This run uses the IHP SG13G2 PDK with a modified .lib file. The gates' delay, capacitance and power values were changed, so the results differ from those of the original IHP SG13G2. The other PDK files (.lef, .gds, wire RC) are unchanged.

### config.mk
export PLATFORM = ihp-sg13g2
export DESIGN_NAME = sync_mr_alloc
export DESIGN_NICKNAME = d
export VERILOG_FILES = /design/src/rtl/sync_mr_alloc.sv
export SDC_FILE = /design/constraint.sdc
export NUM_CORES = 1
export LEC_CHECK = 0
export BUFFER_PORTS_ARGS = -buffer_cell sg13g2_buf_2
export CAP_MARGIN = 0
export CORE_ASPECT_RATIO = 0.75
export CORE_UTILIZATION = 50
export DETAILED_ROUTE_END_ITERATION = 16
export GPL_TIMING_DRIVEN = 0
export LIB_FILES = /design/modified/sg13g2_stdcell_typ_1p20V_25C.lib
export PLACE_DENSITY = 0.71
export SYNTH_ARGS = -nofsm -noshare
export SYNTH_HDL_FRONTEND = slang
export SYNTH_SLANG_ARGS = --single-unit
### constraint.sdc
create_clock -name clk -period 1.77 [get_ports clk]
set_input_delay 0.4425 -clock clk [delete_from_list [all_inputs] [get_ports clk]]
set_output_delay 0.4425 -clock clk [all_outputs]
set_load 0.005 [all_outputs]
### src/rtl/sync_mr_alloc.sv
// sync_mr_alloc: round-robin N-client / M-resource allocator with registered match matrix
module sync_mr_alloc #(
    parameter int N = 4,
    parameter int M = 4
) (
    input  logic           clk,
    input  logic           rst,
    input  logic [N-1:0]   c_req,
    output logic [N-1:0]   c_ack,
    input  logic [M-1:0]   r_req,
    output logic [M-1:0]   r_ack,
    output logic [M*N-1:0] cfg,
    output logic           err
);
    localparam int CW = $clog2(N);
    localparam int RW = $clog2(M);
    logic [M-1:0][N-1:0] cfg_q, cfg_n;
    logic [CW-1:0] cptr, cj, ck;
    logic [RW-1:0] rptr, ri, rk;
    logic cfound, rfound;
    logic [N-1:0] c_elig, rel, ca_n;
    logic [M-1:0] r_elig, ra_n;
    assign cfg = cfg_q;
    // Releasing pairs still hold their acks this cycle, so they can never be re-matched on the release edge
    always_comb begin
        c_elig = c_req & ~c_ack;
        r_elig = r_req & ~r_ack;
        rel = c_ack & ~c_req;
        cfound = 1'b0;
        cj = '0;
        ck = '0;
        for (int k = 0; k < N; k++) begin
            ck = CW'((int'(cptr) + k) % N);
            if (!cfound && c_elig[ck]) begin
                cfound = 1'b1;
                cj = ck;
            end
        end
        rfound = 1'b0;
        ri = '0;
        rk = '0;
        for (int k = 0; k < M; k++) begin
            rk = RW'((int'(rptr) + k) % M);
            if (!rfound && r_elig[rk]) begin
                rfound = 1'b1;
                ri = rk;
            end
        end
        for (int i = 0; i < M; i++) cfg_n[i] = cfg_q[i] & ~rel;
        if (cfound && rfound) cfg_n[ri][cj] = 1'b1;
        ca_n = '0;
        ra_n = '0;
        for (int i = 0; i < M; i++) begin
            ca_n = ca_n | cfg_n[i];
            ra_n[i] = |cfg_n[i];
        end
    end
    always_ff @(posedge clk) begin
        if (rst) begin
            cfg_q <= '0;
            c_ack <= '0;
            r_ack <= '0;
            err   <= 1'b0;
            cptr  <= '0;
            rptr  <= '0;
        end else begin
            cfg_q <= cfg_n;
            c_ack <= ca_n;
            r_ack <= ra_n;
            err   <= err | (|(r_ack & ~r_req));
            if (cfound && rfound) begin
                cptr <= (cj == CW'(N - 1)) ? '0 : cj + 1'b1;
                rptr <= (ri == RW'(M - 1)) ? '0 : ri + 1'b1;
            end
        end
    end
endmodule

### ihp-sg13g2_excerpts/config.mk
# Some lines of ihp-sg13g2/config.mk
# The design's config.mk overrides what is set with ?=.
export DONT_USE_CELLS += \
sg13g2_lgcp_1 \
sg13g2_sighold \
sg13g2_slgcp_1 \
sg13g2_dfrbp_2
export IO_PLACER_V ?= Metal2
export IO_PLACER_H ?= Metal3
export CORE_MARGIN ?= 17.5
export PLACE_DENSITY ?= 0.65
export MIN_ROUTING_LAYER    ?= Metal2
export MAX_ROUTING_LAYER    ?= Metal5
### ihp-sg13g2_excerpts/tech.lef
# Some lines of ihp-sg13g2/lef/sg13g2_tech.lef
LAYER Metal1
  TYPE ROUTING ;
  DIRECTION HORIZONTAL ;
  PITCH 0.42 ;
  WIDTH 0.16 ;
END Metal1
LAYER Metal2
  TYPE ROUTING ;
  DIRECTION VERTICAL ;
  PITCH 0.48 ;
  WIDTH 0.20 ;
END Metal2
LAYER Metal3
  TYPE ROUTING ;
  DIRECTION HORIZONTAL ;
  PITCH 0.42 ;
  WIDTH 0.20 ;
END Metal3
LAYER Metal4
  TYPE ROUTING ;
  DIRECTION VERTICAL ;
  PITCH 0.48 ;
  WIDTH 0.20 ;
END Metal4
LAYER Metal5
  TYPE ROUTING ;
  DIRECTION HORIZONTAL ;
  PITCH 0.42 ;
  WIDTH 0.20 ;
END Metal5
# Some lines of ihp-sg13g2/lef/sg13g2_stdcell.lef
SITE CoreSite
  CLASS CORE ;
  SIZE 0.48 BY 3.78 ;
END CoreSite
### ihp-sg13g2_excerpts/setRC.tcl
# Some lines of ihp-sg13g2/setRC.tcl
# kohm/um and pF/um, for estimates until the routed wires are extracted.
set_layer_rc -layer Metal2 -resistance 2.53519E-03 -capacitance 1.69121E-04
set_layer_rc -layer Metal3 -resistance 1.54329E-03 -capacitance 1.82832E-04
set_layer_rc -layer Metal4 -resistance 6.31424E-04 -capacitance 1.66454E-04
set_layer_rc -layer Metal5 -resistance 6.84051E-04 -capacitance 8.57431E-05
set_wire_rc -signal -resistance 2.07259E-03 -capacitance 1.73072E-04
set_wire_rc -clock -resistance 2.48603E-03 -capacitance 1.44812E-04
### ihp-sg13g2_excerpts/modified/cells.lib
/* modified .lib (not the original values) */
/* Excerpt of the modified library that the flow read. Cells: for some kinds of gate, the type with
   the most total area after synthesis of the first run. It also covers part of the worst setup path
   after synthesis of the first run. Some of that path's arcs have their delay table, with only the
   index points near the path's slews and loads. The other tables are samples, cut to their first
   index points. Other cells, attributes and tables are omitted. */
/* /design/modified/sg13g2_stdcell_typ_1p20V_25C.lib (modified) */
library (sg13g2_stdcell_typ_1p20V_25C) {
  delay_model : table_lookup;
  capacitive_load_unit (1,pf);
  leakage_power_unit : "1pW";
  time_unit : "1ns";
  voltage_unit : "1V";
  nom_voltage : 1.2;
  power_lut_template (POWER_7x7ds1) {
    variable_1 : input_transition_time;
    variable_2 : total_output_net_capacitance;
  }
  lu_table_template (TIMING_DELAY_7x7ds1) {
    variable_1 : input_net_transition;
    variable_2 : total_output_net_capacitance;
  }
  power_lut_template (passive_POWER_7x1ds1) {
    variable_1 : input_transition_time;
  }
  cell (sg13g2_a21oi_1) {
    area : 9.072;
    cell_leakage_power : 96.1607;
    pin (Y) {
      direction : "output";
      function : "!((A1*A2)+B1)";
      timing () {
        related_pin : "A2";
        timing_sense : negative_unate;
        timing_type : combinational;
        cell_fall (TIMING_DELAY_7x7ds1) {
          index_1 ("0.0186, 0.0966");
          index_2 ("0.001, 0.0234, 0.039");
          values ( \
            "0.0279849, 0.0884755, 0.129442", \
            "0.0464161, 0.112373, 0.153679" \
          );
        }
      }
      internal_power () {
        related_pin : "B1";
        rise_power (POWER_7x7ds1) {
          index_1 ("0.0186, 0.0966");
          index_2 ("0.001, 0.0234");
          values ( \
            "0.00189611, 0.00227442", \
            "0.00184585, 0.00206401" \
          );
        }
      }
    }
    pin (A1) {
      direction : "input";
      capacitance : 0.00274267;
    }
    pin (A2) {
      direction : "input";
      capacitance : 0.00277504;
    }
    pin (B1) {
      direction : "input";
      capacitance : 0.00261924;
    }
  }
  cell (sg13g2_and2_1) {
    area : 9.072;
    cell_leakage_power : 90.8226;
    pin (X) {
      direction : "output";
      function : "(A*B)";
      timing () {
        related_pin : "A";
        timing_sense : positive_unate;
        timing_type : combinational;
        cell_fall (TIMING_DELAY_7x7ds1) {
          index_1 ("0.0186, 0.0966");
          index_2 ("0.001, 0.0234");
          values ( \
            "0.0507425, 0.101068", \
            "0.0809438, 0.132524" \
          );
        }
      }
    }
    pin (A) {
      direction : "input";
      capacitance : 0.00226288;
    }
    pin (B) {
      direction : "input";
      capacitance : 0.00225715;
    }
  }
  cell (sg13g2_buf_4) {
    area : 14.5152;
    cell_leakage_power : 239.521;
    pin (X) {
      direction : "output";
      function : "A";
      timing () {
        related_pin : "A";
        timing_sense : positive_unate;
        timing_type : combinational;
        cell_fall (TIMING_DELAY_7x7ds1) {
          index_1 ("0.0186, 0.0966");
          index_2 ("0.001, 0.0936");
          values ( \
            "0.046209, 0.093718", \
            "0.0738854, 0.122141" \
          );
        }
      }
    }
    pin (A) {
      direction : "input";
      capacitance : 0.00314683;
    }
  }
  cell (sg13g2_dfrbpq_1) {
    area : 48.9888;
    cell_leakage_power : 260.363;
    pin (Q) {
      direction : "output";
      function : "IQ";
      timing () {
        related_pin : "CLK";
        timing_sense : non_unate;
        timing_type : rising_edge;
        cell_rise (TIMING_DELAY_7x7ds1) {
          index_1 ("0.0186, 0.0966, 0.174");
          index_2 ("0.001, 0.0234, 0.039");
          values ( \
            "0.151623, 0.214909, 0.256926", \
            "0.188067, 0.251911, 0.29404", \
            "0.212965, 0.276693, 0.318811" \
          );
        }
      }
    }
    pin (CLK) {
      direction : "input";
      capacitance : 0.00329592;
      internal_power () {
        rise_power (passive_POWER_7x1ds1) {
          index_1 ("0.0186, 0.0966, 0.174");
          values ( \
            "0.0132562, 0.0127926, 0.0128243" \
          );
        }
      }
    }
    pin (D) {
      direction : "input";
      capacitance : 0.00168935;
    }
    pin (RESET_B) {
      direction : "input";
      capacitance : 0.00605313;
    }
    ff (IQ,IQN) {
      clear : "RESET_B'";
      clocked_on : "CLK";
      next_state : "D";
    }
  }
  cell (sg13g2_inv_1) {
    area : 5.4432;
    cell_leakage_power : 30.2415;
    pin (Y) {
      direction : "output";
      function : "!(A)";
      timing () {
        related_pin : "A";
        timing_sense : negative_unate;
        timing_type : combinational;
        cell_rise (TIMING_DELAY_7x7ds1) {
          index_1 ("0.0186, 0.0966, 0.174");
          index_2 ("0.001, 0.0234");
          values ( \
            "0.0226212, 0.0933866", \
            "0.0438167, 0.140117", \
            "0.0544052, 0.177133" \
          );
        }
      }
    }
    pin (A) {
      direction : "input";
      capacitance : 0.00364166;
    }
  }
  cell (sg13g2_mux2_1) {
    area : 18.144;
    cell_leakage_power : 253.729;
    pin (X) {
      direction : "output";
      function : "(!S*A0)+(S*A1)";
      timing () {
        related_pin : "A0";
        timing_sense : positive_unate;
        timing_type : combinational;
        cell_rise (TIMING_DELAY_7x7ds1) {
          index_1 ("0.0186, 0.0966");
          index_2 ("0.001, 0.0234");
          values ( \
            "0.0738744, 0.139909", \
            "0.107082, 0.173428" \
          );
        }
      }
    }
    pin (A0) {
      direction : "input";
      capacitance : 0.00297519;
    }
    pin (A1) {
      direction : "input";
      capacitance : 0.00308653;
    }
    pin (S) {
      direction : "input";
      capacitance : 0.00540383;
    }
  }
  cell (sg13g2_nand2_1) {
    area : 7.2576;
    cell_leakage_power : 71.4961;
    pin (Y) {
      direction : "output";
      function : "!(A*B)";
    }
    pin (A) {
      direction : "input";
      capacitance : 0.00331882;
    }
    pin (B) {
      direction : "input";
      capacitance : 0.00342484;
    }
  }
  cell (sg13g2_nand2b_1) {
    area : 9.072;
    pin (Y) {
      direction : "output";
      function : "!(!A_N*B)";
      timing () {
        related_pin : "B";
        timing_sense : negative_unate;
        timing_type : combinational;
        cell_rise (TIMING_DELAY_7x7ds1) {
          index_1 ("0.0186, 0.0966");
          index_2 ("0.001, 0.0234, 0.039");
          values ( \
            "0.023541, 0.0814385, 0.12052", \
            "0.0471053, 0.120445, 0.160498" \
          );
        }
      }
    }
    pin (A_N) {
      direction : "input";
      capacitance : 0.00257851;
    }
    pin (B) {
      direction : "input";
      capacitance : 0.00347918;
    }
  }
  cell (sg13g2_nand4_1) {
    area : 10.8864;
    pin (Y) {
      direction : "output";
      function : "!(A*B*C*D)";
      timing () {
        related_pin : "D";
        timing_sense : negative_unate;
        timing_type : combinational;
        cell_fall (TIMING_DELAY_7x7ds1) {
          index_1 ("0.0186, 0.0966");
          index_2 ("0.001, 0.0234, 0.039");
          values ( \
            "0.0746607, 0.234801, 0.345095", \
            "0.0979146, 0.260987, 0.371606" \
          );
        }
      }
    }
    pin (A) {
      direction : "input";
      capacitance : 0.00330168;
    }
    pin (B) {
      direction : "input";
      capacitance : 0.00346189;
    }
    pin (C) {
      direction : "input";
      capacitance : 0.00348343;
    }
    pin (D) {
      direction : "input";
      capacitance : 0.00344924;
    }
  }
  cell (sg13g2_nor2b_1) {
    area : 9.072;
    cell_leakage_power : 106.812;
    pin (Y) {
      direction : "output";
      function : "!(A+!B_N)";
      timing () {
        related_pin : "A";
        timing_sense : negative_unate;
        timing_type : combinational;
        cell_rise (TIMING_DELAY_7x7ds1) {
          index_1 ("0.0186, 0.0966, 0.174");
          index_2 ("0.001, 0.0234");
          values ( \
            "0.0215464, 0.102534", \
            "0.035535, 0.12405", \
            "0.0430759, 0.144449" \
          );
        }
      }
    }
    pin (A) {
      direction : "input";
      capacitance : 0.00254343;
    }
    pin (B_N) {
      direction : "input";
      capacitance : 0.00197136;
    }
  }
  cell (sg13g2_o21ai_1) {
    area : 9.072;
    cell_leakage_power : 102.578;
    pin (Y) {
      direction : "output";
      function : "!((A1+A2)*B1)";
      timing () {
        related_pin : "A1";
        timing_sense : negative_unate;
        timing_type : combinational;
        cell_rise (TIMING_DELAY_7x7ds1) {
          index_1 ("0.0186, 0.0966, 0.174");
          index_2 ("0.001, 0.0234, 0.039");
          values ( \
            "0.0507995, 0.169957, 0.251548", \
            "0.0724647, 0.194584, 0.276391", \
            "0.0865518, 0.215661, 0.297767" \
          );
        }
      }
      internal_power () {
        related_pin : "B1";
        rise_power (POWER_7x7ds1) {
          index_1 ("0.0186, 0.0966");
          index_2 ("0.001, 0.0234");
          values ( \
            "0.00231303, 0.00301445", \
            "0.00210356, 0.00269209" \
          );
        }
      }
    }
    pin (A1) {
      direction : "input";
      capacitance : 0.00407958;
    }
    pin (A2) {
      direction : "input";
      capacitance : 0.00404213;
    }
    pin (B1) {
      direction : "input";
      capacitance : 0.00388365;
    }
  }
  cell (sg13g2_or4_1) {
    area : 14.5152;
    cell_leakage_power : 67.0189;
    pin (X) {
      direction : "output";
      function : "(A+B+C+D)";
      timing () {
        related_pin : "A";
        timing_sense : positive_unate;
        timing_type : combinational;
        cell_rise (TIMING_DELAY_7x7ds1) {
          index_1 ("0.0186, 0.0966");
          index_2 ("0.001, 0.0234");
          values ( \
            "0.0466095, 0.0946618", \
            "0.0763347, 0.124281" \
          );
        }
      }
    }
    pin (A) {
      direction : "input";
      capacitance : 0.00261373;
    }
    pin (B) {
      direction : "input";
      capacitance : 0.00252212;
    }
    pin (C) {
      direction : "input";
      capacitance : 0.00248903;
    }
    pin (D) {
      direction : "input";
      capacitance : 0.00240611;
    }
  }
  cell (sg13g2_tiehi) {
    area : 7.2576;
    cell_leakage_power : 51.0982;
    pin (L_HI) {
      direction : "output";
      function : "1";
    }
  }
}
The following results are with the modified .lib, not the original.
; Word-level counts from Yosys, hierarchy flattened
; Cells that the tools add are included.
[totals]
latchBits = 0
in_bits = 10
mem_bits_ro = 0
regBits = 29
output_inout_bits = 25
memories = 0
ramBits = 0
[classes]
eq_ne = 2
n_bitwise = 18
magnitude_cmp = 12
reduce_logical = 20
add_sub_neg = 8
div_mod_pow = 0
muxes = 39
n_shift = 0
n_mul = 0
[op_table]
columns = operator, n
row1 = 4-bit AND, 8
row2 = "2-bit by 3-bit < comparator with 1-bit output, second input constant", 10
row3 = 2-bit two-way mux, 10
row4 = 4-bit inverter, 5
row5 = 4-bit OR reduction, 5
row6 = 1-bit two-way mux, 17
row7 = 1-bit binary-select mux with 2-bit select, 8
row8 = 16-bit two-way mux, 1
row9 = 16-bit OR, 1
row10 = 4-bit OR, 3
row11 = 1-bit logical AND, 9
row12 = "2-bit by 1-bit adder with 2-bit output, second input constant", 4
row13 = "2-bit adder, second input constant", 4
row14 = 4-bit demux with 2-bit select, 1
row15 = 1-bit logical NOT, 6
row16 = "2-bit == test, second input constant", 2
row17 = "2-bit by 1-bit >= comparator with 1-bit output, second input constant", 2
row18 = 4-bit two-way mux, 1
row19 = 1-bit demux with 2-bit select, 1
row20 = 1-bit OR, 1

; Logic depth before layout (Yosys ltp)
; Gate-level depths: netlist of the first run.
[logic_depth]
ltp_word = 25
ltp_mapped = 7

; Worst setup path before layout of the first run
; No wires, ideal clock.
[synth_timing]
path_type = input to register
startpoint = input r_req[3]
endpoint = register r_ack[3]
setup_slack_ns = 0.741
n_path_buf = 2
stages = 7
t_arrival_ns = 0.913
setup_ns = 0.116
path_cell_list = nand2b_1 -> nand4_1 -> and2_1 -> buf_4 -> buf_8 -> o21ai_1 -> a21oi_1
[synth_via]
elab_chain_len = 20
[synth_rtl]
columns = item, line_no
row1 = "start, declared", 10  ; input logic [M-1:0] r_req,
row2 = 4-bit AND *, 27  ; r_elig = r_req & ~r_ack;
row3 = 1-bit binary-select mux with 2-bit select, 44  ; if (!rfound && r_elig[rk]) begin
row4 = 1-bit two-way mux (not written as such), 44
row5 = 1-bit two-way mux, 44
row6 = 1-bit logical NOT, 44
row7 = 1-bit logical AND, 44
row8 = 1-bit two-way mux, 44
row9 = 1-bit logical NOT, 44
row10 = [... 4 more ...], n/a
row11 = 2-bit two-way mux, 44
row12 = 2-bit by 3-bit < comparator with 1-bit output (not written as such) or 2-bit by 1-bit >= comparator with 1-bit output (tied branches), 50  ; if (cfound && rfound) cfg_n[ri][cj] = 1'b1;
row13 = 1-bit logical AND (not written as such), 50
row14 = 4-bit two-way mux (not written as such), 50
row15 = 4-bit demux with 2-bit select, 50
row16 = 16-bit OR (no line), n/a
row17 = 16-bit two-way mux *, 50
row18 = 4-bit OR reduction *, 55  ; ra_n[i] = |cfg_n[i];
row19 = "end signal, assigned", 69  ; r_ack <= ra_n;
row20 = "end, declared", 11  ; output logic [M-1:0] r_ack,
; Mark *: on every way between the ends. The rest lies on a longest branch, timed or not. The select of a mux whose other input is x is not followed.
; A chain may end at the register's enable or synchronous reset.

; Final worst setup path of the first run
[layout_timing]
startpoint = input c_req[1]
endpoint = register cfg_q (netlist bit cfg[3])
[layout_via]
elab_chain_len = 21
[layout_rtl]
columns = item, line_no
row1 = "start, declared", 8  ; input logic [N-1:0] c_req,
row2 = 4-bit AND *, 26  ; c_elig = c_req & ~c_ack;
row3 = 1-bit binary-select mux with 2-bit select, 34  ; if (!cfound && c_elig[ck]) begin
row4 = 1-bit two-way mux (not written as such), 34
row5 = 1-bit two-way mux, 34
row6 = 1-bit logical NOT, 34
row7 = 1-bit logical AND, 34
row8 = 1-bit two-way mux, 34
row9 = 1-bit logical NOT, 34
row10 = [... 5 more ...], n/a
row11 = 2-bit by 3-bit < comparator with 1-bit output (not written as such) or 2-bit by 1-bit >= comparator with 1-bit output (tied branches), 50
row12 = 1-bit logical AND (not written as such), 50
row13 = 1-bit two-way mux (not written as such), 50
row14 = 1-bit demux with 2-bit select, 50
row15 = 4-bit two-way mux (not written as such), 50
row16 = 4-bit demux with 2-bit select, 50
row17 = 16-bit OR (no line), n/a
row18 = 16-bit two-way mux *, 50
row19 = "end signal, assigned", 67  ; cfg_q <= cfg_n;
row20 = "end, declared", 17  ; logic [M-1:0][N-1:0] cfg_q, cfg_n;
; Marked as above.

; Cells and area after synthesis of the first run, for the excerpt's cell types
[synth_cell_usage]
columns = cell_type, n, area_um2
row1 = dfrbpq_1, 29, 1420.7
row2 = a21oi_1, 22, 199.6
row3 = o21ai_1, 21, 190.5
row4 = nand2_1, 22, 159.7
row5 = nand2b_1, 11, 99.8
row6 = nor2b_1, 11, 99.8
row7 = and2_1, 6, 54.4
row8 = inv_1, 9, 49.0
row9 = or4_1, 3, 43.5
row10 = nand4_1, 3, 32.7
row11 = buf_4, 2, 29.0
row12 = mux2_1, 1, 18.1
row13 = tiehi, 1, 7.3
row14 = other types (16), 69, 756.3
row15 = all cells, 210, 3160.4

; Cell delays on the worst setup path before layout of the first run
; No wires, ideal clock.
[synth_launch]
path_type = input to register
port_arrival_ns = 0.4425
[synth_path_arcs]
columns = cell_type, arc, edges, input_slew_ns, fanout, load_pF, cell_delay_ns, out_arrival_ns
row1 = nand2b_1, B->Y, fall->rise, 0.0000, 4, 0.0134, 0.0479, 0.4904
row2 = nand4_1, D->Y, rise->fall, 0.0603, 2, 0.0055, 0.1198, 0.6102
row3 = and2_1, A->X, fall->fall, 0.0944, 1, 0.0030, 0.0848, 0.6950
row4 = buf_4, A->X, fall->fall, 0.0208, 7, 0.0287, 0.0612, 0.7562
row5 = buf_8, A->X, fall->fall, 0.0271, 10, 0.0323, 0.0578, 0.8140
row6 = o21ai_1, A1->Y, fall->rise, 0.0206, 1, 0.0028, 0.0610, 0.8750
row7 = a21oi_1, A2->Y, rise->fall, 0.0512, 1, 0.0017, 0.0376, 0.9126
[synth_path_end]
t_arrival_ns = 0.9126
t_required_ns = 1.6538
setup_slack_ns = 0.7412

The following results are with the modified .lib, not the original.
==> impl_metrics.py, run 1 <==
metrics = {
    "timing": {
        "fin_crit_sh": 0.6500,
        "period_needed_ns": 1.150,
        "finalSetupViolCount": 0,
        "slew_headroom": 0.8716,
        "finClkSkew_ns": 0.004716,
        "final_hold_viol_count": 0,
        "max_slew.worst_pin.slew_ns": 0.3220,
        "report.final.slew_viol_count": 0,
        "fin_ws_ns": 0.6196,
        "tns_ns": 0,
        "drv_fanout": 0,
        "fmax_mhz": 869.2,
        "grt_setup_unrepaired": "false",
    },
    "min_path": {
        "worstHoldPathType": "reg -> reg",
        "holdCritStartpoint": "err",
        "holdPathEnd": "err",
        "whs_path_depth": 2,
    },
    "detailed_routing": {
        "drt_iter0_drc": 89,
        "viasPerCell": 5.840,
        "antenna_left": 0,
        "dr.pass1.iters": 4,
        "drcViolationCount": 0,
        "post_drt_wl_per_cell_um": 23.60,
        "totalWireLength_um": 6773,
        "vias": 1676,
    },
    "placed_design": {
        "io_buffers": 33,
        "pre_cts_ws_ns": 0.4772,
        "finalWeightedCongestion": 0.4762,
        "dp_hpwl_um": 5424,
        "placed_cell_area_mm2": 0.003692,
    },
    "die": {
        "die_height_um": 103.9,
        "taps": 0,
        "die_area_mm2": 0.01317,
        "placeableCoreArea_mm2": 0.005861,
        "io_pins": 35,
        "initial_core_util": 0.5393,
        "num_rows": 17,
        "dieWidth_um": 126.8,
    },
    "setup_path": {
        "slowest_stage": "buf_1",
        "critPathCaptureType": "flip-flop",
        "cp_cell_sequence": "buf_2, nand2b_1, nand4_1, and2_1, buf_4, buf_8, buf_1, nand3_1, a21oi_1",
        "start_kind": "input pin",
        "cp_max_fo": 8,
        "worstReg2RegEnd": "cfg[3]",
        "worstPathRequired_ns": 1.80,
        "rrSetupSlack_ns": 0.71,
        "arrival_ns": 1.18,
        "crit_type": "in -> reg",
        "r2r-start": "r_ack[0]",
        "slowest_delay_ns": 0.12,
        "rr_worst_depth": 8,
    },
    "clock_tree": {
        "cts_setup_buffers": 0,
        "cts_root_buffer": "buf_4",
        "ctsHoldBuffers": 0,
        "clk_latency_ns": 0.15,
        "cts_resized": 0,
        "clockBufferDepth": 2,
        "clock_sinks": 29,
        "cts_tree": "built",
        "htreeDepth": 3,
        "cts_buffers": 9,
        "clkTransAtPathRegs_ns": 0.03,
    },
    "grt": {
        "overflow": 0,
        "grt_max_degree": 9,
        "grt_usage": 0.07491,
        "grt_first_pass_wirelength_um": 10760,
        "grt_pass1_vias": 1790,
        "antenna_found_initial": 0,
    },
    "synthesis": {
        "ys_ff_latch": 29,
        "ys.warnings.count": 1,
        "avgSynthCellArea_um2": 15.05,
        "ys_seq_area_frac": 0.4495,
        "synth_top_area_frac": 0.4495,
        "synth.cell_area_mm2": 0.003161,
        "synth_area_leaders": "dfrbpq_1 (45%), a21oi_1 (6.3%), o21ai_1 (6.0%)",
        "syn-instance-count": 210,
        "synth_cell_types": 29,
        "synth_top_area_cell": "dfrbpq_1",
    },
    "cells_and_area": {
        "final_common_cell": "buf_2",
        "layout_common_cells": "buf_2 (36), dfrbpq_1 (29), tiehi (29)",
        "antenna_cells": 0,
        "multiInputGateArea_mm2": 0.001582,
        "nets": 296,
        "regArea_mm2": 0.001421,
        "drive_above_1_share": 0.1847,
        "area_growth_pct": 21.47,
        "fillers": 319,
        "stdcell_area_mm2": 0.003839,
    },
    "flow_run": {
        "maxCapViolCount": 0,
    },
    "status": {
        "status": "completed",
    },
    "power_and_ir_drop": {
        "power.leakage_nw": 116.7,
        "power.density_mw_per_mm2": 762.9,
        "vdd.ir_drop.worst_v": 0.004746,
    },
}
## power breakdown
group / switching, mW / total, mW / internal, mW
combinational: 0.544 / 1.06 / 0.518
sequential: 0.0934 / 1.48 / 1.39
clock: 0.172 / 0.383 / 0.211
## kinds of logic (layout without fill, tap and decap cells)
| logic type | count (synthesis) | count (layout) | synth area share |
|---|---|---|---|
| AND/OR/NAND/NOR | 99 | 99 | 0.2945 |
| AO/OA/AOI/OAI | 62 | 62 | 0.2003 |
| flip-flops | 29 | 29 | 0.4495 |
| buffers and inverters | 18 | 67 | 0.04765 |
| other | 1 | 29 | 0.002296 |
| multiplexers | 1 | 1 | 0.005741 |
## worst max path at each step
stage,from,end,slack (ns),cells after the start
after floorplan,r_req[3],r_ack[3],0.74,7
after global placement,r_req[0],cfg[12],0.57,6
after detailed placement,r_req[0],cfg[3],0.48,9
after CTS,r_req[0],cfg[1],0.63,9
after global routing,r_req[0],cfg[1],0.57,9
final,c_req[1],cfg[3],0.62,9
## area by class of cell
| class | count | share of cell area |
|---|---|---|
| Buffer | 9 | 0.02646 |
| Clock buffer | 9 | 0.03403 |
| Clock inverter | 3 | 0.004253 |
| Inverter | 9 | 0.01276 |
| Multi-Input combinational cell | 162 | 0.4121 |
| Sequential cell | 29 | 0.3700 |
| Tie cell | 29 | 0.05482 |
| Timing Repair Buffer | 37 | 0.08554 |
## metrics by stage
| stage | instances | util | hold WS, ns | power [mW] |
|---|---|---|---|---|
| 6_report | 287 | 0.6551 | 0.2634 | 2.929 |
| 5_1_grt | 287 | 0.6551 | 0.2718 | 3.091 |
| 4_1_cts | 287 | 0.6551 | 0.2619 | 2.936 |
| 3_5_place_dp | 275 | 0.6300 | 0.2537 | 2.542 |
| 3_3_place_gp | 271 | 0.6251 | 0.2559 | 2.533 |
| 2_1_floorplan | 238 | - | 0.2502 | 2.218 |
## registers in the layout, indices dropped and copies added (netlist names)
name	flops
cfg	16
c_ack	4
r_ack	4
cptr	2
rptr	2
err	1
## cells in the mapped netlist
| library cell | count |
|---|---|
| a21o_1 | 4 |
| a21oi_1 | 22 |
| a221oi_1 | 8 |
| a22oi_1 | 7 |
| and2_1 | 6 |
| and3_1 | 2 |
| and4_1 | 2 |
| buf_1 | 3 |
| buf_2 | 3 |
| buf_4 | 2 |
| buf_8 | 1 |
| dfrbpq_1 | 29 |
| inv_1 | 9 |
| mux2_1 | 1 |
| nand2_1 | 22 |
| nand2b_1 | 11 |
| nand2b_2 | 4 |
| nand3_1 | 7 |
| nand3b_1 | 6 |
| nand4_1 | 3 |
| nor2_1 | 12 |
| nor2_2 | 1 |
| nor2b_1 | 11 |
| nor3_1 | 6 |
| nor4_1 | 1 |
| o21ai_1 | 21 |
| or3_1 | 2 |
| or4_1 | 3 |
| tiehi | 1 |
## metal layers
layer,share of wire,up-vias,GRT usage,routed length [um]
Metal1,-,893,-,-
Metal2,0.47,741,0.1692,3200
Metal3,0.49,40,0.1309,3316
Metal4,0.033,2,0.001804,225
Metal5,0.0046,-,0.001667,31
## critical path: cells and delay by family
family,cells,cell delay [ns]
simple gates,4,0.38
buf+inv,4,0.30
compound gates,1,0.06
(Power assumes the default switching activity.)
==> run 2, diff against run 1 <==
Settings changed: ABC_AREA set to 1, PLACE_DENSITY 0.71 to 0.73.
Clock period 1.77 ns to 1 ns, I/O delays scaled along.
The following results are with the modified .lib, not the original.
==> run 2 against run 1 <==
Against the previous run: the run now ends with negative setup slack unresolved; sequential share of layout area decreased by 7.3 points; synthesized cell count increased by 32%; setup slack worse by 0.73 ns; global-route usage up 0.60 points; hold slack got worse by 0.068 ns; combinational power grew to 4.5 times the previous value; largest power group is now combinational logic.
==> impl_metrics.py, run 2 <==
metrics = {
    "status": {
        "status": "finished, violations left",
        "violations": "negative setup slack",
    },
    "setup_path": {
        "crit_start": "rptr[0]",
        "worst-path-buf-inv": 6,
        "cp_max_fo": 7,
        "slowest_stage": "dfrbpq_2",
        "slowest_delay_ns": 0.18,
        "worstPathRequired_ns": 1.04,
        "cpMostUsedCell": "nor2_2",
        "start_kind": "flip-flop",
        "cp_cell_sequence": "buf_8, buf_16, xor2_1, buf_2, buf_1, nor3_2, nor2_2, nor2_2, nor3_2, nor2_2, inv_2, nor2_2, a21oi_2, inv_1, nor3_1, nor2b_1",
        "crit_family": "simple AND/OR/NAND/NOR gates",
        "critPathCaptureType": "flip-flop",
        "arrival_ns": 1.15,
        "crit_type": "reg -> reg",
        "r2r-start": "rptr[0]",
    },
    "synthesis": {
        "synth_top_area_cell": "dfrbpq_1",
        "synth_commonest_cells": "nor2_1 (78), a21oi_1 (43), inv_1 (42), dfrbpq_1 (29), nor3_1 (29)",
        "synth-simple-area-share": 0.3428,
        "avgSynthCellArea_um2": 12.35,
        "synth_flop_cell": "dfrbpq_1",
        "ys_seq_area_frac": 0.4136,
        "ys.warnings.count": 1,
        "synth_cell_types": 23,
        "ys_ff_latch": 29,
        "synth_top_area_frac": 0.4136,
        "synth.cell_area_mm2": 0.003435,
        "synth_xor_area_frac": 0.01268,
        "syn-instance-count": 278,
        "synth_compound_area_frac": 0.1331,
        "synthMostInstantiatedCell": "nor2_1",
        "synth_area_leaders": "dfrbpq_1 (41%), nor2_1 (16%), a21oi_1 (11%)",
        "synth_comb_area_leader": "simple AND/OR/NAND/NOR gates",
        "synthMuxAreaShare": 0,
    },
    "detailed_routing": {
        "post_drt_wl_per_cell_um": 20.45,
        "dr.pass1.iters": 4,
        "wl_metal3_um": 3306,
        "dr.max_layer_used": "Metal5",
        "wl_metal4_um": 340,
        "metal2_length_um": 4214,
        "drt_iter0_drc": 150,
        "totalWireLength_um": 7916,
        "vias": 2039,
        "antenna_left": 0,
        "viasPerCell": 5.269,
        "drcViolationCount": 0,
    },
    "clock_tree": {
        "clk_latency_ns": 0.15,
        "cts_tree": "built",
        "clock_sinks": 29,
        "cts_buffers": 9,
        "cts_root_buffer": "buf_4",
        "clockBufferDepth": 2,
        "htreeDepth": 3,
        "clkTransAtPathRegs_ns": 0.03,
    },
    "die": {
        "die_height_um": 106.8,
        "die_area_mm2": 0.01396,
        "io_pins": 35,
        "taps": 0,
        "placeableCoreArea_mm2": 0.006467,
        "dieWidth_um": 130.7,
        "num_rows": 18,
        "initial_core_util": 0.5311,
    },
    "power_and_ir_drop": {
        "total_power_mw": 8.276,
        "power.leakage_nw": 107.9,
        "vdd.ir_drop.worst_v": 0.01273,
        "power.density_mw_per_mm2": 1722,
    },
    "timing": {
        "report.final.slew_viol_count": 0,
        "fin_crit_sh": 1.109,
        "finalSetupViolCount": 26,
        "finClkSkew_ns": 0.003188,
        "fin_ws_ns": -0.1093,
        "grt_setup_unrepaired": "true",
        "final_hold_viol_count": 0,
        "fmax_mhz": 901.4,
        "tns_ns": -2.092,
        "slew_headroom": 0.9317,
        "period_needed_ns": 1.109,
        "drv_fanout": 0,
        "max_slew.worst_pin.slew_ns": 0.1713,
    },
    "placed_design": {
        "pre_cts_ws_ns": -0.3294,
        "dp_hpwl_um": 5501,
        "finalWeightedCongestion": 0.4675,
        "io_buffers": 33,
    },
    "grt": {
        "grt_usage": 0.08096,
        "grt_pass1_vias": 2046,
        "overflow": 0,
        "grt_max_degree": 9,
        "antenna_found_initial": 0,
        "grt_first_pass_wirelength_um": 12460,
    },
    "cells_and_area": {
        "fillers": 310,
        "layout_common_cells": "nor2_1 (52), inv_1 (39), buf_2 (38)",
        "antenna_cells": 0,
        "area_growth_pct": 39.88,
        "final_common_cell": "nor2_1",
        "final_core_util": 0.7430,
        "largest_register_ffs": 16,
        "drive_above_1_share": 0.3643,
        "nets": 396,
    },
    "min_path": {
        "worstHoldPathType": "in -> reg",
        "holdCritStartpoint": "rst",
    },
    "flow_run": {
        "maxCapViolCount": 0,
    },
}
-- run 2: area by class of cell --
type / count / area [um2] / share of cell area
Inverter: 45 / 272.2 / 0.05665
Multi-Input combinational cell: 197 / 1994 / 0.4150
Clock inverter: 3 / 16.33 / 0.003399
Sequential cell: 29 / 1426 / 0.2968
Tie cell: 29 / 210.5 / 0.04381
Buffer: 6 / 78.02 / 0.01624
Clock buffer: 9 / 130.6 / 0.02719
Timing Repair Buffer: 69 / 676.8 / 0.1409
-- run 2: power by group --
part	switching [mW]	total, mW	internal, mW
clock	0.301	0.674	0.373
sequential	0.187	2.80	2.61
combinational	2.49	4.80	2.31
total	2.98	8.28	5.30
-- run 2: path summary, 6_finish.rpt --
check        endpoint  slack (ns)  cells after the start
max          c_ack[2]       -0.11                     16
min reg2reg       err        0.28                      2
max reg2reg  c_ack[2]       -0.11                     16
min            cfg[0]        0.20                      2
-- run 2: cells by family after synthesis --
kind of cell,Yosys count
buffers and inverters,51
flip-flops,29
XOR/XNOR,3
AND/OR/NAND/NOR,146
AO/OA/AOI/OAI,48
other,1
-- run 2: timing repair --
action | 4_1_cts | 5_1_grt
setup buffers | 20 | 10
setup endpoints to repair | 28 | 28
hold buffers | 0 | 0
pin swaps | 21 | 19
resized for setup | 57 | 34
-- run 2: per-stage QoR --
stage	instances	cell area, um2	hold slack, ns
2_1_floorplan	306	3638	0.2590
3_3_place_gp	339	3937	0.2656
3_5_place_dp	345	3981	0.2705
4_1_cts	377	4576	0.1877
5_1_grt	387	4805	0.1810
6_report	387	4805	0.1952
-- run 2: metal layers --
metal,vias up,global-route usage
Metal5,-,0
Metal4,4,0
Metal3,59,0.1231
Metal2,884,0.2153
Metal1,1092,-
==> run 3, diff against run 2 <==
Settings changed: MAX_ROUTING_LAYER set to Metal4, PLACE_DENSITY 0.73 to 0.7.
Clock period 1 ns to 1.2 ns, I/O delays scaled along.
The following results are with the modified .lib, not the original.
==> run 3 against run 2 <==
Against the previous run: the flow now finishes without violations; sequential cell count unchanged; die area unchanged; largest power group unchanged; fmax fell by 2.3%; critical path depth decreased by 1.
==> impl_metrics.py, run 3 (same netlist as run 2, synthesis figures left out) <==
metrics = {
    "status": {
        "status": "completed",
    },
    "timing": {
        "finClkSkew_ns": 0.002316,
        "finalSetupViolCount": 0,
        "final_hold_viol_count": 0,
        "fmax_mhz": 880.5,
        "holdWs_ns": 0.2557,
        "slew_headroom": 0.9322,
        "report.final.slew_viol_count": 0,
        "drv_fanout": 0,
        "fin_crit_sh": 0.9464,
        "period_needed_ns": 1.136,
        "max_slew.worst_pin.slew_ns": 0.1700,
    },
    "detailed_routing": {
        "drt_iter0_drc": 109,
        "metal2_length_um": 3735,
        "drcViolationCount": 0,
        "totalWireLength_um": 7268,
        "post_drt_wl_per_cell_um": 19.91,
        "dr.pass1.iters": 4,
        "vias": 1933,
        "antenna_left": 0,
        "wl_metal4_um": 182,
        "wl_metal3_um": 3350,
        "viasPerCell": 5.296,
    },
    "cells_and_area": {
        "drive_above_1_share": 0.2411,
        "largest_register_ffs": 16,
        "final_core_util": 0.6703,
        "antenna_cells": 0,
        "stdcell_area_mm2": 0.004335,
        "final_common_cell": "nor2_1",
        "nets": 374,
        "area_growth_pct": 26.20,
        "fin_cells": 365,
        "layout_common_cells": "nor2_1 (74), inv_1 (43), buf_2 (36)",
    },
    "setup_path": {
        "arrival_ns": 1.17,
        "rr_worst_depth": 15,
        "start_kind": "flip-flop",
        "cp_max_fo": 8,
        "worstReg2RegEnd": "r_ack[0]",
        "critPathCaptureType": "flip-flop",
        "crit_type": "reg -> reg",
        "r2r-start": "cptr[0]",
        "rrSetupSlack_ns": 0.06,
        "worstPathRequired_ns": 1.24,
    },
    "clock_tree": {
        "clock_sinks": 29,
        "htreeDepth": 3,
        "clockBufferDepth": 2,
        "clkTransAtPathRegs_ns": 0.03,
        "cts_tree": "built",
        "clk_latency_ns": 0.15,
        "cts_buffers": 9,
        "ctsHoldBuffers": 0,
        "cts_root_buffer": "buf_4",
    },
    "die": {
        "initial_core_util": 0.5311,
        "dieWidth_um": 130.7,
        "die_area_mm2": 0.01396,
        "taps": 0,
        "die_height_um": 106.8,
        "io_pins": 35,
        "placeableCoreArea_mm2": 0.006467,
        "num_rows": 18,
    },
    "grt": {
        "grt_max_degree": 9,
        "grt_usage": 0.1040,
        "overflow": 0,
        "grt_first_pass_wirelength_um": 11330,
        "grt_pass1_vias": 1971,
        "antenna_found_initial": 0,
    },
    "power_and_ir_drop": {
        "vdd.ir_drop.worst_v": 0.01591,
        "power.density_mw_per_mm2": 1389,
        "power.leakage_nw": 122.0,
        "total_power_mw": 6.020,
    },
    "placed_design": {
        "io_buffers": 33,
        "dp_hpwl_um": 5719,
        "placed_cell_area_mm2": 0.003981,
        "dpl.cell_count": 345,
        "finalWeightedCongestion": 0.5743,
    },
    "min_path": {
        "holdPathEnd": "cfg[0]",
        "whs_path_depth": 2,
        "holdCritStartpoint": "rst",
        "worstHoldPathType": "in -> reg",
    },
    "flow_run": {
        "maxCapViolCount": 0,
    },
}
## run 3: changes by cell type in the layout (fill, tap and decap cells not counted), sizes merged
cell | before | now
buf | 84 | 62
## run 3: layer usage
metal	share of wire	GRT usage
Metal5	0	-
Metal4	0.025	0.002495
Metal3	0.46	0.1239
Metal2	0.51	0.1771
## run 3: report_power, final
part	internal (mW)	switching [mW]
combinational	1.41	1.72
sequential	2.17	0.156
clock	0.311	0.251
## run 3: what timing repair did
action,CTS,global route
pin swaps,2,6
endpoints found under the setup margin,15,21
setup buffers,1,7
resized for setup,8,24
## run 3: layout make-up
| class | count | area (um2) |
|---|---|---|
| fillers | 366 | 2132 |
| plain buffers | 6 | 78.02 |
| repair buffers | 47 | 426.4 |
| inverters | 45 | 257.6 |
| clock inverters | 3 | 16.33 |
| flip-flops and latches | 29 | 1424 |
| multi-input cells | 197 | 1791 |
| clock buffers | 9 | 130.6 |
| tie cells | 29 | 210.5 |
## run 3: metrics by stage
stage / TNS (ns) / setup slack [ns]
after floorplan: 0 / 0.1767
after global placement: -0.2907 / -0.05385
after detailed placement: -1.441 / -0.1529
after CTS: 0 / 0.006526
after global routing: -0.03216 / -0.01255
final: 0 / 0.06429
## run 3: critical path, stage by stage (launching register included)
cell,delay (ns)
dfrbpq_1,0.18
buf_8,0.05
buf_4,0.08
inv_4,0.04
nor3_1,0.07
nor2_2,0.04
nor2b_1,0.04
nor2b_1,0.04
a21o_1,0.06
buf_2,0.06
buf_4,0.07
nor3_2,0.12
a21oi_2,0.08
nand2_1,0.04
nor2_1,0.03
nor2_1,0.03
## run 3: worst max path at each step
stage	start	endpoint	slack (ns)	cells after the start
2_1_floorplan	c_req[1]	r_ack[0]	0.18	13
3_3_place_gp	c_req[3]	c_ack[0]	-0.05	13
3_5_place_dp	cptr[0]	c_ack[0]	-0.15	15
4_1_cts	rptr[0]	r_ack[3]	0.007	16
5_1_grt	cptr[0]	r_ack[0]	-0.01	15
6_report	cptr[0]	r_ack[0]	0.06	15
